**src/rtl/issue_pkg.sv**
```systemverilog
// Shared types and constants for the issue-queue select logic.
package issue_pkg;

  localparam int DEF_NUM_SLOTS = 8;
  localparam int DEF_NUM_PORTS = 2;
  localparam int DEF_LONG_LAT  = 4;

  localparam int IDX_W = $clog2(DEF_NUM_SLOTS);

  localparam logic LONG_LAT_CTRL = 1'b1;

  typedef struct packed {
    logic             valid;
    logic [IDX_W-1:0] idx;
  } port_sel_t;

endpackage

```
**src/rtl/rr_port_picker.sv**
```systemverilog
// Rotating scan from rr_ptr that assigns requesting slots to ports.
module rr_port_picker
  import issue_pkg::*;
#(
  parameter int NUM_SLOTS = DEF_NUM_SLOTS,
  parameter int NUM_PORTS = DEF_NUM_PORTS,
  parameter int IW        = $clog2(NUM_SLOTS)
) (
  input  logic [NUM_SLOTS-1:0]    request,
  input  logic [NUM_SLOTS-1:0]    ctrl,
  input  logic [IW-1:0]           ptr,
  input  logic                    busy,
  output logic [NUM_SLOTS-1:0]    grant,
  output logic [NUM_PORTS-1:0]    pvalid,
  output logic [NUM_PORTS*IW-1:0] pidx,
  output logic                    any_grant,
  output logic [IW-1:0]           last_idx,
  output logic                    long_grant
);

  logic [NUM_PORTS-1:0] taken;

  always_comb begin
    taken      = '0;
    taken[0]   = busy;
    grant      = '0;
    pvalid     = '0;
    pidx       = '0;
    any_grant  = 1'b0;
    last_idx   = '0;
    long_grant = 1'b0;
    for (int k = 0; k < NUM_SLOTS; k++) begin
      int s;
      int pf;
      s  = int'(ptr) + k;
      if (s >= NUM_SLOTS) s = s - NUM_SLOTS;
      pf = -1;
      if (request[s]) begin
        if (ctrl[s] == LONG_LAT_CTRL) begin
          if (!taken[0]) pf = 0;
        end else begin
          for (int p = NUM_PORTS - 1; p >= 0; p--)
            if (!taken[p]) pf = p;
        end
      end
      if (pf >= 0) begin
        taken[pf]            = 1'b1;
        grant[s]             = 1'b1;
        pvalid[pf]           = 1'b1;
        pidx[pf*IW +: IW]    = IW'(s);
        any_grant            = 1'b1;
        last_idx             = IW'(s);
        if (pf == 0 && ctrl[s] == LONG_LAT_CTRL)
          long_grant = 1'b1;
      end
    end
  end

endmodule

```
**src/rtl/issue_select.sv**
```systemverilog
// Issue select: round-robin grant of slots to ports, port-0 busy tracking.
// Optional perf counters enabled by ISSUE_SELECT_PERF_EN.
module issue_select
  import issue_pkg::*;
#(
  parameter int NUM_SLOTS = DEF_NUM_SLOTS,
  parameter int NUM_PORTS = DEF_NUM_PORTS,
  parameter int LONG_LAT  = DEF_LONG_LAT,
  localparam int IW       = $clog2(NUM_SLOTS)
) (
  input  logic                    clk,
  input  logic                    reset,
  input  logic [NUM_SLOTS-1:0]    slot_request,
  input  logic [NUM_SLOTS-1:0]    slot_ctrl_info,
  input  logic                    flush,
  output logic [NUM_SLOTS-1:0]    slot_grant,
  output logic [NUM_PORTS-1:0]    port_valid,
  output logic [NUM_PORTS*IW-1:0] port_slot_idx,
`ifdef ISSUE_SELECT_PERF_EN
  output logic [31:0]             perf_issued,
  output logic [31:0]             perf_starved,
`endif
  output logic                    port0_busy
);

  localparam int BW = $clog2(LONG_LAT) + 1;
  localparam logic [BW-1:0] BUSY_LOAD = BW'(LONG_LAT - 1);

  logic [IW-1:0]           rr_ptr;
  logic [BW-1:0]           busy_cnt;
  logic [NUM_SLOTS-1:0]    pick_grant;
  logic [NUM_PORTS-1:0]    pick_valid;
  logic [NUM_PORTS*IW-1:0] pick_idx;
  logic                    any_grant;
  logic [IW-1:0]           last_idx;
  logic                    long_grant;
  logic [IW-1:0]           ptr_next;

  assign port0_busy = (busy_cnt != '0);

  rr_port_picker #(
    .NUM_SLOTS (NUM_SLOTS),
    .NUM_PORTS (NUM_PORTS),
    .IW        (IW)
  ) u_picker (
    .request    (slot_request),
    .ctrl       (slot_ctrl_info),
    .ptr        (rr_ptr),
    .busy       (port0_busy),
    .grant      (pick_grant),
    .pvalid     (pick_valid),
    .pidx       (pick_idx),
    .any_grant  (any_grant),
    .last_idx   (last_idx),
    .long_grant (long_grant)
  );

  // A flush kills everything the picker produced this cycle.
  assign slot_grant    = flush ? '0 : pick_grant;
  assign port_valid    = flush ? '0 : pick_valid;
  assign port_slot_idx = flush ? '0 : pick_idx;

  assign ptr_next = (int'(last_idx) == NUM_SLOTS - 1) ? '0
                  : last_idx + IW'(1);

  always_ff @(posedge clk) begin
    if (reset) begin
      rr_ptr   <= '0;
      busy_cnt <= '0;
    end else if (flush) begin
      rr_ptr   <= '0;
      busy_cnt <= '0;
    end else begin
      if (any_grant)
        rr_ptr <= ptr_next;
      if (long_grant)
        busy_cnt <= BUSY_LOAD;
      else if (busy_cnt != '0)
        busy_cnt <= busy_cnt - BW'(1);
    end
  end

`ifdef ISSUE_SELECT_PERF_EN
  always_ff @(posedge clk) begin
    if (reset) begin
      perf_issued  <= '0;
      perf_starved <= '0;
    end else begin
      perf_issued <= perf_issued + 32'($countones(port_valid));
      if (!flush && slot_request != '0 && !any_grant)
        perf_starved <= perf_starved + 32'd1;
    end
  end
`endif

endmodule

```
**config.mk**
```make
export PLATFORM = asap7
export DESIGN_NAME = issue_select
export DESIGN_NICKNAME = d
export VERILOG_FILES = /design/src/rtl/issue_pkg.sv /design/src/rtl/rr_port_picker.sv /design/src/rtl/issue_select.sv
export SDC_FILE = /design/constraint.sdc
export NUM_CORES = 1
export LEC_CHECK = 0
export ABC_AREA = 1
export ABC_CLOCK_PERIOD_IN_PS = 850
export BUFFER_PORTS_ARGS = -buffer_cell BUFx4_ASAP7_75t_R
export CAP_MARGIN = 30
export CORE_MARGIN = 1
export CORE_UTILIZATION = 61
export CORNER = TC
export CTS_CLUSTER_DIAMETER = 8
export DETAILED_ROUTE_END_ITERATION = 6
export GPL_TIMING_DRIVEN = 0
export HOLD_SLACK_MARGIN = 15.0
export PLACE_DENSITY = 0.95
export SETUP_SLACK_MARGIN = 15.0
export SKIP_LAST_GASP = 1
export SYNTH_ARGS = -nofsm -noshare
export SYNTH_HDL_FRONTEND = slang
export SYNTH_SLANG_ARGS = --single-unit
```
**constraint.sdc**
```tcl
# times in ps, capacitances in fF
create_clock -name clk -period 850 [get_ports clk]
set_clock_uncertainty 5 [all_clocks]
set_input_delay 170 -clock clk [delete_from_list [all_inputs] [get_ports clk]]
set_output_delay 170 -clock clk [all_outputs]
set_load 0.5 [all_outputs]
```
# Word-level counts from Yosys, hierarchy flattened
# Cells that the tools add are included.
[word_totals] reg_bits=6 word_cells=362
[classes] addsub=25 mul=8 magnitude_cmp=48 eq_ne=1 shift=16 muxes=203 bitwise_logic=22 n_reduce_logical=36
[ops] operator="$mux 32" n=46
[ops] operator="$ge 32x1->1 const B" n=24
[ops] operator="$neg 32->33" n=8
[ops] operator="$shift 3x33->6 const A" n=8
[ops] operator="$shiftx 3x33->6" n=8
[ops] operator="$logic_not 32->1" n=8
[ops] operator="$lt 32x3->1 const B" n=8
[ops] operator="$lt 32x5->1 const B" n=8
[ops] operator="$mul 32x3->32 const B" n=8
[ops] operator="$ge 32x5->1 const B" n=7
[ops] operator="$sub 32x5->32 const B" n=7
[ops] operator="$mux 1" n=73
[ops] operator="$mux 8" n=9
[ops] operator="$or 8x8->8" n=7
[ops] operator="$mux 6" n=9
[ops] operator="$bmux 1 s3" n=16
[ops] operator="$bwmux 6" n=7
[ops] operator="$mux 2" n=18
[ops] operator="$mux 3" n=9
[ops] operator="$or 2x2->2" n=13
[ops] operator="$demux 1 s3" n=8
[ops] operator="$logic_and 1x1->1" n=24
[ops] operator="$add 3x3->4 const B" n=4
[ops] operator="$add 3x2->4 const B" n=2
[ops] operator="13 further kinds" n=20

# Longest topological paths before layout
# Gate-level depths: netlist (run 1).
[logic_depth] depth_word=84 ltp_mapped=25 ltp_nobuf=23

# Hierarchy
# Synthesis (run 1) repeated with hierarchy kept, for this count alone.
[hier_totals] hier_cells=510 area_unflattened_um2=49.237
[by_module_without_submodules] mod="rr_port_picker" n_inst=1 cells_per_inst=440 area_per_inst_um2=42.180 seq_area_each_um2=0.000
[by_module_without_submodules] mod="issue_select" n_inst=1 cells_per_inst=70 area_per_inst_um2=7.057 seq_area_each_um2=1.750

# Worst setup path before layout (run 1)
# No wires, ideal clock.
[synth_timing] kind="input-to-output" start="input slot_request[2]" end="output slot_grant[6]" arrival_ps=600.3 required_ps=675.0 setup_slack_ps=74.7 path_stages=20 path_buffers=1 path_cell_list="INVx1 -> NAND2x1 -> AND3x1 -> NOR2x1 -> NAND2x1 -> NAND2x1 -> INVx1 -> NOR2x2 -> INVx2 -> NOR2x1 -> INVx2 -> AOI21x1 -> OAI21x1 -> OAI21x1 -> NOR2x2 -> NAND3x2 -> OAI21x1 -> BUFx6f -> AO221x1 -> AND2x2"
[synth_via] elab_chain_len=77
[synth_rtl] item="start: declaration" line="issue_select.sv:13" rtl="input logic [NUM_SLOTS-1:0] slot_request,"
[synth_rtl] item="$bmux 1 s3" line="rr_port_picker.sv:38" rtl="if (request[s]) begin"
[synth_rtl] item="$mux 1 (not written as such) (2 in series)" line="rr_port_picker.sv:38"
[synth_rtl] item="$mux 32" line="rr_port_picker.sv:38"
[synth_rtl] item="$ge 32x1->1 or $lt 32x3->1 (tied branches)" line="rr_port_picker.sv:46, rr_port_picker.sv:47"
[synth_rtl] item="$logic_and 1x1->1 (not written as such)" line="rr_port_picker.sv:47" rtl="taken[pf] = 1'b1;"
[synth_rtl] item="$mux 1 (not written as such)" line="rr_port_picker.sv:47"
[synth_rtl] item="$demux 1 s1" line="rr_port_picker.sv:47"
[synth_rtl] item="$or 1x2->2 (no line)"
[synth_rtl] item="(+59 left out)"
[synth_rtl] item="$or 2x2->2 (no line)"
[synth_rtl] item="$mux 2" line="rr_port_picker.sv:46" rtl="if (pf >= 0) begin"
[synth_rtl] item="$mux 32 (2 in series)" line="rr_port_picker.sv:43" rtl="if (!taken[p]) pf = p;"
[synth_rtl] item="$mux 32" line="rr_port_picker.sv:39" rtl="if (ctrl[s] == LONG_LAT_CTRL) begin"
[synth_rtl] item="$mux 32" line="rr_port_picker.sv:38"
[synth_rtl] item="$ge 32x1->1" line="rr_port_picker.sv:46"
[synth_rtl] item="$mux 8 (*)" line="rr_port_picker.sv:46"
[synth_rtl] item="$mux 8 (*)" line="issue_select.sv:59" rtl="assign slot_grant = flush ? '0 : pick_grant;"
[synth_rtl] item="end: declaration" line="issue_select.sv:16" rtl="output logic [NUM_SLOTS-1:0] slot_grant,"
# Mark *: on every way between the ends. The rest lies on a longest branch, timed or not. The select of a mux whose other input is x is not followed.

# Worst setup path in the final report (run 1)
# Ends and elaborated chain as after synthesis.

==> out/metrics.cfg, run 1 <==
[die]
rows = 31
die_h_um = 10.7
initial_core_util = 0.634
dieArea_um2 = 114
ios = 36
fp.dieW_um = 10.7
coreArea_um2 = 72.3

[clock_tree]
cts_made_buffers = 3
cts_tree = built
cts_root_buf = BUFx2
clock_sinks = 6
cts_hold_buf = 0
clk_latency_ps = 35
htreeDepth = 1
clock_path_buffers = 2
clkTransAtPathRegs_ps = 12

[timing]
min_period_over_period = 0.963
setup_violations = 0
max_freq_ghz = 1.22
fin_ws_ps = 31.4
worst_slew_pin_slew_ps = 78.6
drv_slew = 0
hold_viol = 0
finalCriticalPeriod_ps = 819
slew-limit-headroom = 0.754
rsz0062_at_grt = false
fin_tns_setup_ps = 0

[critical_path]
crit_fanout = 10
cpPeakStageDelay_ps = 38
start_kind = input port
path_cells = BUFx4 -> INVx1 -> NAND2x1 -> AND3x1 -> NOR2x1 -> NAND2x1 -> NAND2x1 -> INVx1 -> NOR2x2 -> NAND2x1 -> NOR2x1 -> AND2x2 -> INVx1 -> AOI211x1 -> INVx1 -> OAI21x1 -> BUFx3 -> AO221x1 -> AND2x2 -> BUFx4
crit_arrival_ps = 644
critical-path-top-delay-family = simple AND/OR/NAND/NOR gates
end_kind = output port
r2r_setup_slack_ps = 258
path_buf_inv = 7
worstPathRequired_ps = 675
worstSetupPathType = input port to output port
slowest_stage = BUFx3

[finish]
final.fill_count = 366
antennaDiodeCount = 0
final-seq-area_um2 = 1.75
drive_above_1_share = 0.290
multi_input_area_um2 = 38.3
final_nets = 507
final_util = 0.721
design_area_um2 = 52.1
area_growth_syn_to_layout_pct = 13.7

[run]
maxCapViolCount = 0

[power_and_ir_drop]
combPwrFrac = 0.957
p_int_uw = 218
p_seq_frac = 0.031
power.leakage_uw = 0.0486
clock_power_share = 0.013
ir_worst_vdd_v = 0.00260
p_sw_frac = 0.562
cellPowerDensity_nw_per_um2 = 9540
p_sw_uw = 279

[synth]
syn-num-nets = 460
synthesis.area_um2 = 45.9
synth.area.top_cells = NOR2x1 13%, OAI21x1 11%, AOI21x1 9.7%
ys_types = 39
synth_top_area_cell = NOR2x1
syn_avg_cell_area_um2 = 0.104
syn_inst = 441
ys_seq_elements = 6
ys_seq_area_frac = 0.0382
synth_flop_cell = DFFHQNx1
yosysWarnings = 1
ys_async_sr_fraction = 0
synth_top_area_frac = 0.128

[detailed_routing]
wl_per_cell_um = 1.91
drt-initial-drc-count = 85
drt-vias-per-instance = 7.55
finalWirelength_mm = 1.05
dr.pass1.iters = 4
drc_errors = 0
ant_nets = 0
num_vias = 4137

[global_route]
track_usage = 0.114
grt_pass1_wl_mm = 1.71
globalRouteOverflowTotal = 0
grt_pass1_vias = 3729
grt_max_degree = 11

[status]
outcome = finished, final reports clean

[placement]
dp_hpwl_um = 862
place.gp.congestion = 0.599
port_buffers = 34
postPlaceCellArea_um2 = 51.1
dp_slack_ps = -22.2

[hold_path]
hp-class = flip-flop to flip-flop

==> sequential cells by signal, indices dropped and copies added, names as in the netlist <==
signal    count
rr_ptr        3
busy_cnt      3
==> area by class of cell <==
cell class	instances	share of cell area
Multi-Input combinational cell	360	0.735
Timing Repair Buffer	42	0.0800
Buffer	23	0.0638
Inverter	52	0.0490
Tap cell	62	0.0347
Sequential cell	6	0.0336
Clock buffer	3	0.00420
==> cell usage after synthesis, types with 3 or more instances <==
library cell	count
NOR2x1	67
NAND2x1	50
OAI21x1	44
INVx1	43
AOI21x1	38
AO21x1	28
OA21x2	22
AND2x2	21
AO221x1	21
AND3x1	15
BUFx2	11
AO32x1	8
BUFx12f	7
DFFHQNx1	6
INVx2	5
NAND2x2	5
NOR2x2	5
BUFx6f	4
OR3x1	4
XOR2x2	4
AOI211x1	3
INVx4	3
NOR3x1	3
OR4x1	3
==> per-stage QoR <==
stage,std cells,hold slack [ps],total power (uW)
6_report,548,48.7,497
4_1_cts,542,49.1,485
5_1_grt,548,51.6,517
3_5_place_dp,537,49.1,477
2_1_floorplan,441,44.5,411
3_3_place_gp,537,45.7,467
==> power by group through the flow <==
stage	registers, uW	clock network [uW]	logic (uW)
after floorplan	15.3	0	395
after global placement	15.4	0	452
after detailed placement	15.4	0	462
after CTS	15.2	6.31	464
after global routing	15.3	6.84	495
final	15.2	6.23	476
==> kinds of logic (layout without fill, tap and decap cells) <==
group	count (synthesis)	in the layout	synth area share
AO/OA/AOI/OAI	174	174	0.442
XOR/XNOR	7	7	0.0251
buffers and inverters	75	120	0.128
flip-flops	6	6	0.0382
AND/OR/NAND/NOR	179	179	0.367
==> cell usage in the layout (no fill, tap or decap), types with 7 or more instances in the layout <==
cell type  Yosys  routed
NOR2x1        67      66
NAND2x1       50      50
OAI21x1       44      44
INVx1         43      43
AOI21x1       38      38
BUFx4          0      34
AO21x1        28      28
OA21x2        22      22
AND2x2        21      21
AO221x1       21      21
AND3x1        15      15
BUFx2         11      13
BUFx3          1      10
AO32x1         8       8
BUFx12f        7       7
==> worst paths after layout <==
kind,startpoint,end,cells after the start
setup / recovery,slot_request[2],slot_grant[6],20
hold / removal,busy_cnt[2],busy_cnt[2],1
setup reg to reg,rr_ptr[2],rr_ptr[1],20
hold reg to reg,busy_cnt[2],busy_cnt[2],1
==> layer usage <==
metal	wire (um)	GRT usage	up-vias	part of all wire
M7	0	0	-	0
M6	0	0	0	0
M5	20	0.0188	0	0.019
M4	139	0.0188	29	0.13
M3	541	0.246	359	0.52
M2	346	0.262	2133	0.33
M1	-	-	1616	-
==> repair_timing <==
item | 4_1_cts | 5_1_grt
setup buffers | 2 | 6
pin swaps | 1 | 4
endpoints found under the setup margin | 9 | 7
resized for setup | 0 | 2
endpoints found under the hold margin | 0 | 0
(Power assumes the default switching activity.)
==> run 2, diff against run 1 <==
--- a/config.mk
+++ b/config.mk
@@ -14,7 +14,6 @@
 export CORNER = TC
 export CTS_CLUSTER_DIAMETER = 8
 export DETAILED_ROUTE_END_ITERATION = 6
-export GPL_TIMING_DRIVEN = 0
 export HOLD_SLACK_MARGIN = 15.0
 export PLACE_DENSITY = 0.95
 export SETUP_SLACK_MARGIN = 15.0
==> run 2 against run 1 <==
Against the previous run:
- die area is the same
- first-iteration DRC count grew 60%
- combinational power down 5.5%
- design area shrank 5.2%
- core utilization decreased by 3.7 points
- global-route usage down 0.90 points
- critical path type unchanged
- critical endpoint unchanged
==> out/metrics.cfg, run 2 (synthesis gave the netlist of run 1 again) <==
[power_and_ir_drop]
p_sw_uw = 273  ; -2.2%
cellPowerDensity_nw_per_um2 = 9640  ; +1.0%
p_int_uw = 203  ; -6.7%
power.leakage_uw = 0.0426  ; -12%
ir_worst_vdd_v = 0.00275  ; +5.8%
combPwrFrac = 0.945  ; -0.012
clock_power_share = 0.017  ; +0.004
p_sw_frac = 0.573  ; +0.0114
p_seq_frac = 0.038  ; +0.007

[critical_path]
worstSetupPathType = input port to output port
end_kind = output port
worstPathRequired_ps = 675  ; about the same
crit_arrival_ps = 641  ; -2 ps
start_kind = input port
crit_fanout = 9  ; -1

[status]
outcome = finished, final reports clean

[detailed_routing]
drt-initial-drc-count = 136  ; +60%
m4_length_um = 148  ; +6.5%
wirelength_m2_um = 312  ; -9.8%
wl_per_cell_um = 1.84  ; -3.6%
drt-vias-per-instance = 7.53  ; -0.27%
ant_nets = 0  ; unchanged
num_vias = 3998  ; -3.4%
m3_length_um = 495  ; -8.5%
dr.pass1.iters = 4  ; unchanged
drc_errors = 0  ; unchanged
finalWirelength_um = 978  ; -6.6%

[timing]
slew-limit-headroom = 0.603  ; -0.151
rsz0062_at_grt = true
fin_tns_setup_ps = 0  ; unchanged
worst_slew_pin_slew_ps = 127  ; +48.5 ps
finalCriticalPeriod_ps = 816  ; -2.38 ps
drv_slew = 0  ; unchanged
setup_violations = 0  ; unchanged
min_period_over_period = 0.960  ; -0.00280
max_freq_ghz = 1.23  ; +0.29%
hold_viol = 0  ; unchanged

[finish]
design_area_um2 = 49.4  ; -5.2%
area_growth_syn_to_layout_pct = 7.79
final_common_cell = NOR2x1
fin_cells = 531  ; -3.1%
final_nets = 489  ; -3.6%
reg_top3 = busy_cnt: 3 flops, rr_ptr: 3 flops
antennaDiodeCount = 0  ; unchanged
multi_input_area_um2 = 38.2  ; -0.15%
final_util = 0.683  ; -0.0373
drive_above_1_share = 0.269  ; -0.0215
mostFrequentLayoutCells = 67 x NOR2x1, 50 x NAND2x1, 44 x OAI21x1, 43 x INVx1, 38 x AOI21x1
final.fill_count = 372  ; +1.6%
final-seq-area_um2 = 1.79  ; +2.5%

[clock_tree]
clkTransAtPathRegs_ps = 16  ; +4 ps
clock_path_buffers = 2  ; unchanged
cts_tree = built
cts_made_buffers = 3  ; unchanged
clock_sinks = 6  ; unchanged
htreeDepth = 1  ; unchanged
cts_hold_buf = 0  ; unchanged
clk_latency_ps = 37  ; +3 ps
cts_root_buf = BUFx2

[die]
fp.dieW_um = 10.7  ; unchanged
dieArea_um2 = 114  ; unchanged
die_h_um = 10.7  ; unchanged
rows = 31  ; unchanged
coreArea_um2 = 72.3  ; unchanged
initial_core_util = 0.634  ; unchanged
ios = 36  ; unchanged

[placement]
port_buffers = 35  ; +2.9%
postPlaceCellArea_um2 = 48.6  ; -4.9%
dp_hpwl_um = 800  ; -7.2%
dp.cells = 522  ; -2.8%
place.gp.congestion = 0.600  ; +0.23%

[global_route]
track_usage = 0.105  ; -0.00903
globalRouteOverflowTotal = 0  ; unchanged
grt_pass1_wl_mm = 1.61  ; -6.0%
grt_max_degree = 28  ; +17
grt_pass1_vias = 3642  ; -2.3%

[run]
maxCapViolCount = 0  ; unchanged

[hold_path]
hp-class = flip-flop to flip-flop

-- run 2: final cells by class --
type                            count  share of cell area
Inverter                           52              0.0516
Multi-Input combinational cell    360               0.774
Sequential cell                     6              0.0363
Tap cell                           62              0.0366
Timing Repair Buffer               47              0.0959
Clock buffer                        4             0.00590
-- run 2: metal layers --
layer,GRT usage,vias up,part of all wire
M7,0,-,0
M6,0,0,0
M5,0.0180,0,0.022
M4,0.0209,26,0.15
M3,0.224,332,0.51
M2,0.242,2060,0.32
M1,-,1580,-
-- run 2: power by group through the flow --
stage | clock [uW] | combinational, uW | sequential (uW)
floorplan | 0 | 395 | 15.3
global placement | 0 | 431 | 19.5
detailed placement | 0 | 440 | 19.6
CTS | 8.10 | 440 | 19.3
global route | 8.47 | 468 | 18.3
finish | 8.09 | 450 | 18.1
-- run 2: path summary, 6_finish.rpt --
kind	slack, ps	from	endpoint	cells after the start
setup / recovery	34	slot_request[0]	slot_grant[6]	18
hold / removal	46	busy_cnt[2]	busy_cnt[2]	1
setup reg to reg	200	rr_ptr[1]	rr_ptr[2]	23
hold reg to reg	46	busy_cnt[2]	busy_cnt[2]	1
-- run 2: timing repair --
action,CTS,global route
setup buffers,0,5
resized for setup,0,2
endpoints found under the setup margin,0,11
-- run 2: stage by stage --
stage                     setup WS, ps  power [uW]  hold slack, ps
after global routing              13.7         495            48.6
final                             33.7         477            46.1
after detailed placement          31.6         459            46.9
after floorplan                   74.7         411            44.5
after global placement            42.8         450            46.2
after CTS                         19.0         467            46.4
-- run 2: critical path: stages --
cell and delay (ps):
BUFx4 23, INVx1 16, NOR2x1 19, OAI21x1 23, AOI21x1 17, NOR2x2 21
AOI21x1 29, AOI21x1 31, OAI21x1 30, AOI21x1 33, OAI21x1 26, OAI21x1 26
NOR2x2 25, NAND3x2 28, OAI21x1 37, AO221x1 37, AND2x2 20, BUFx4 25
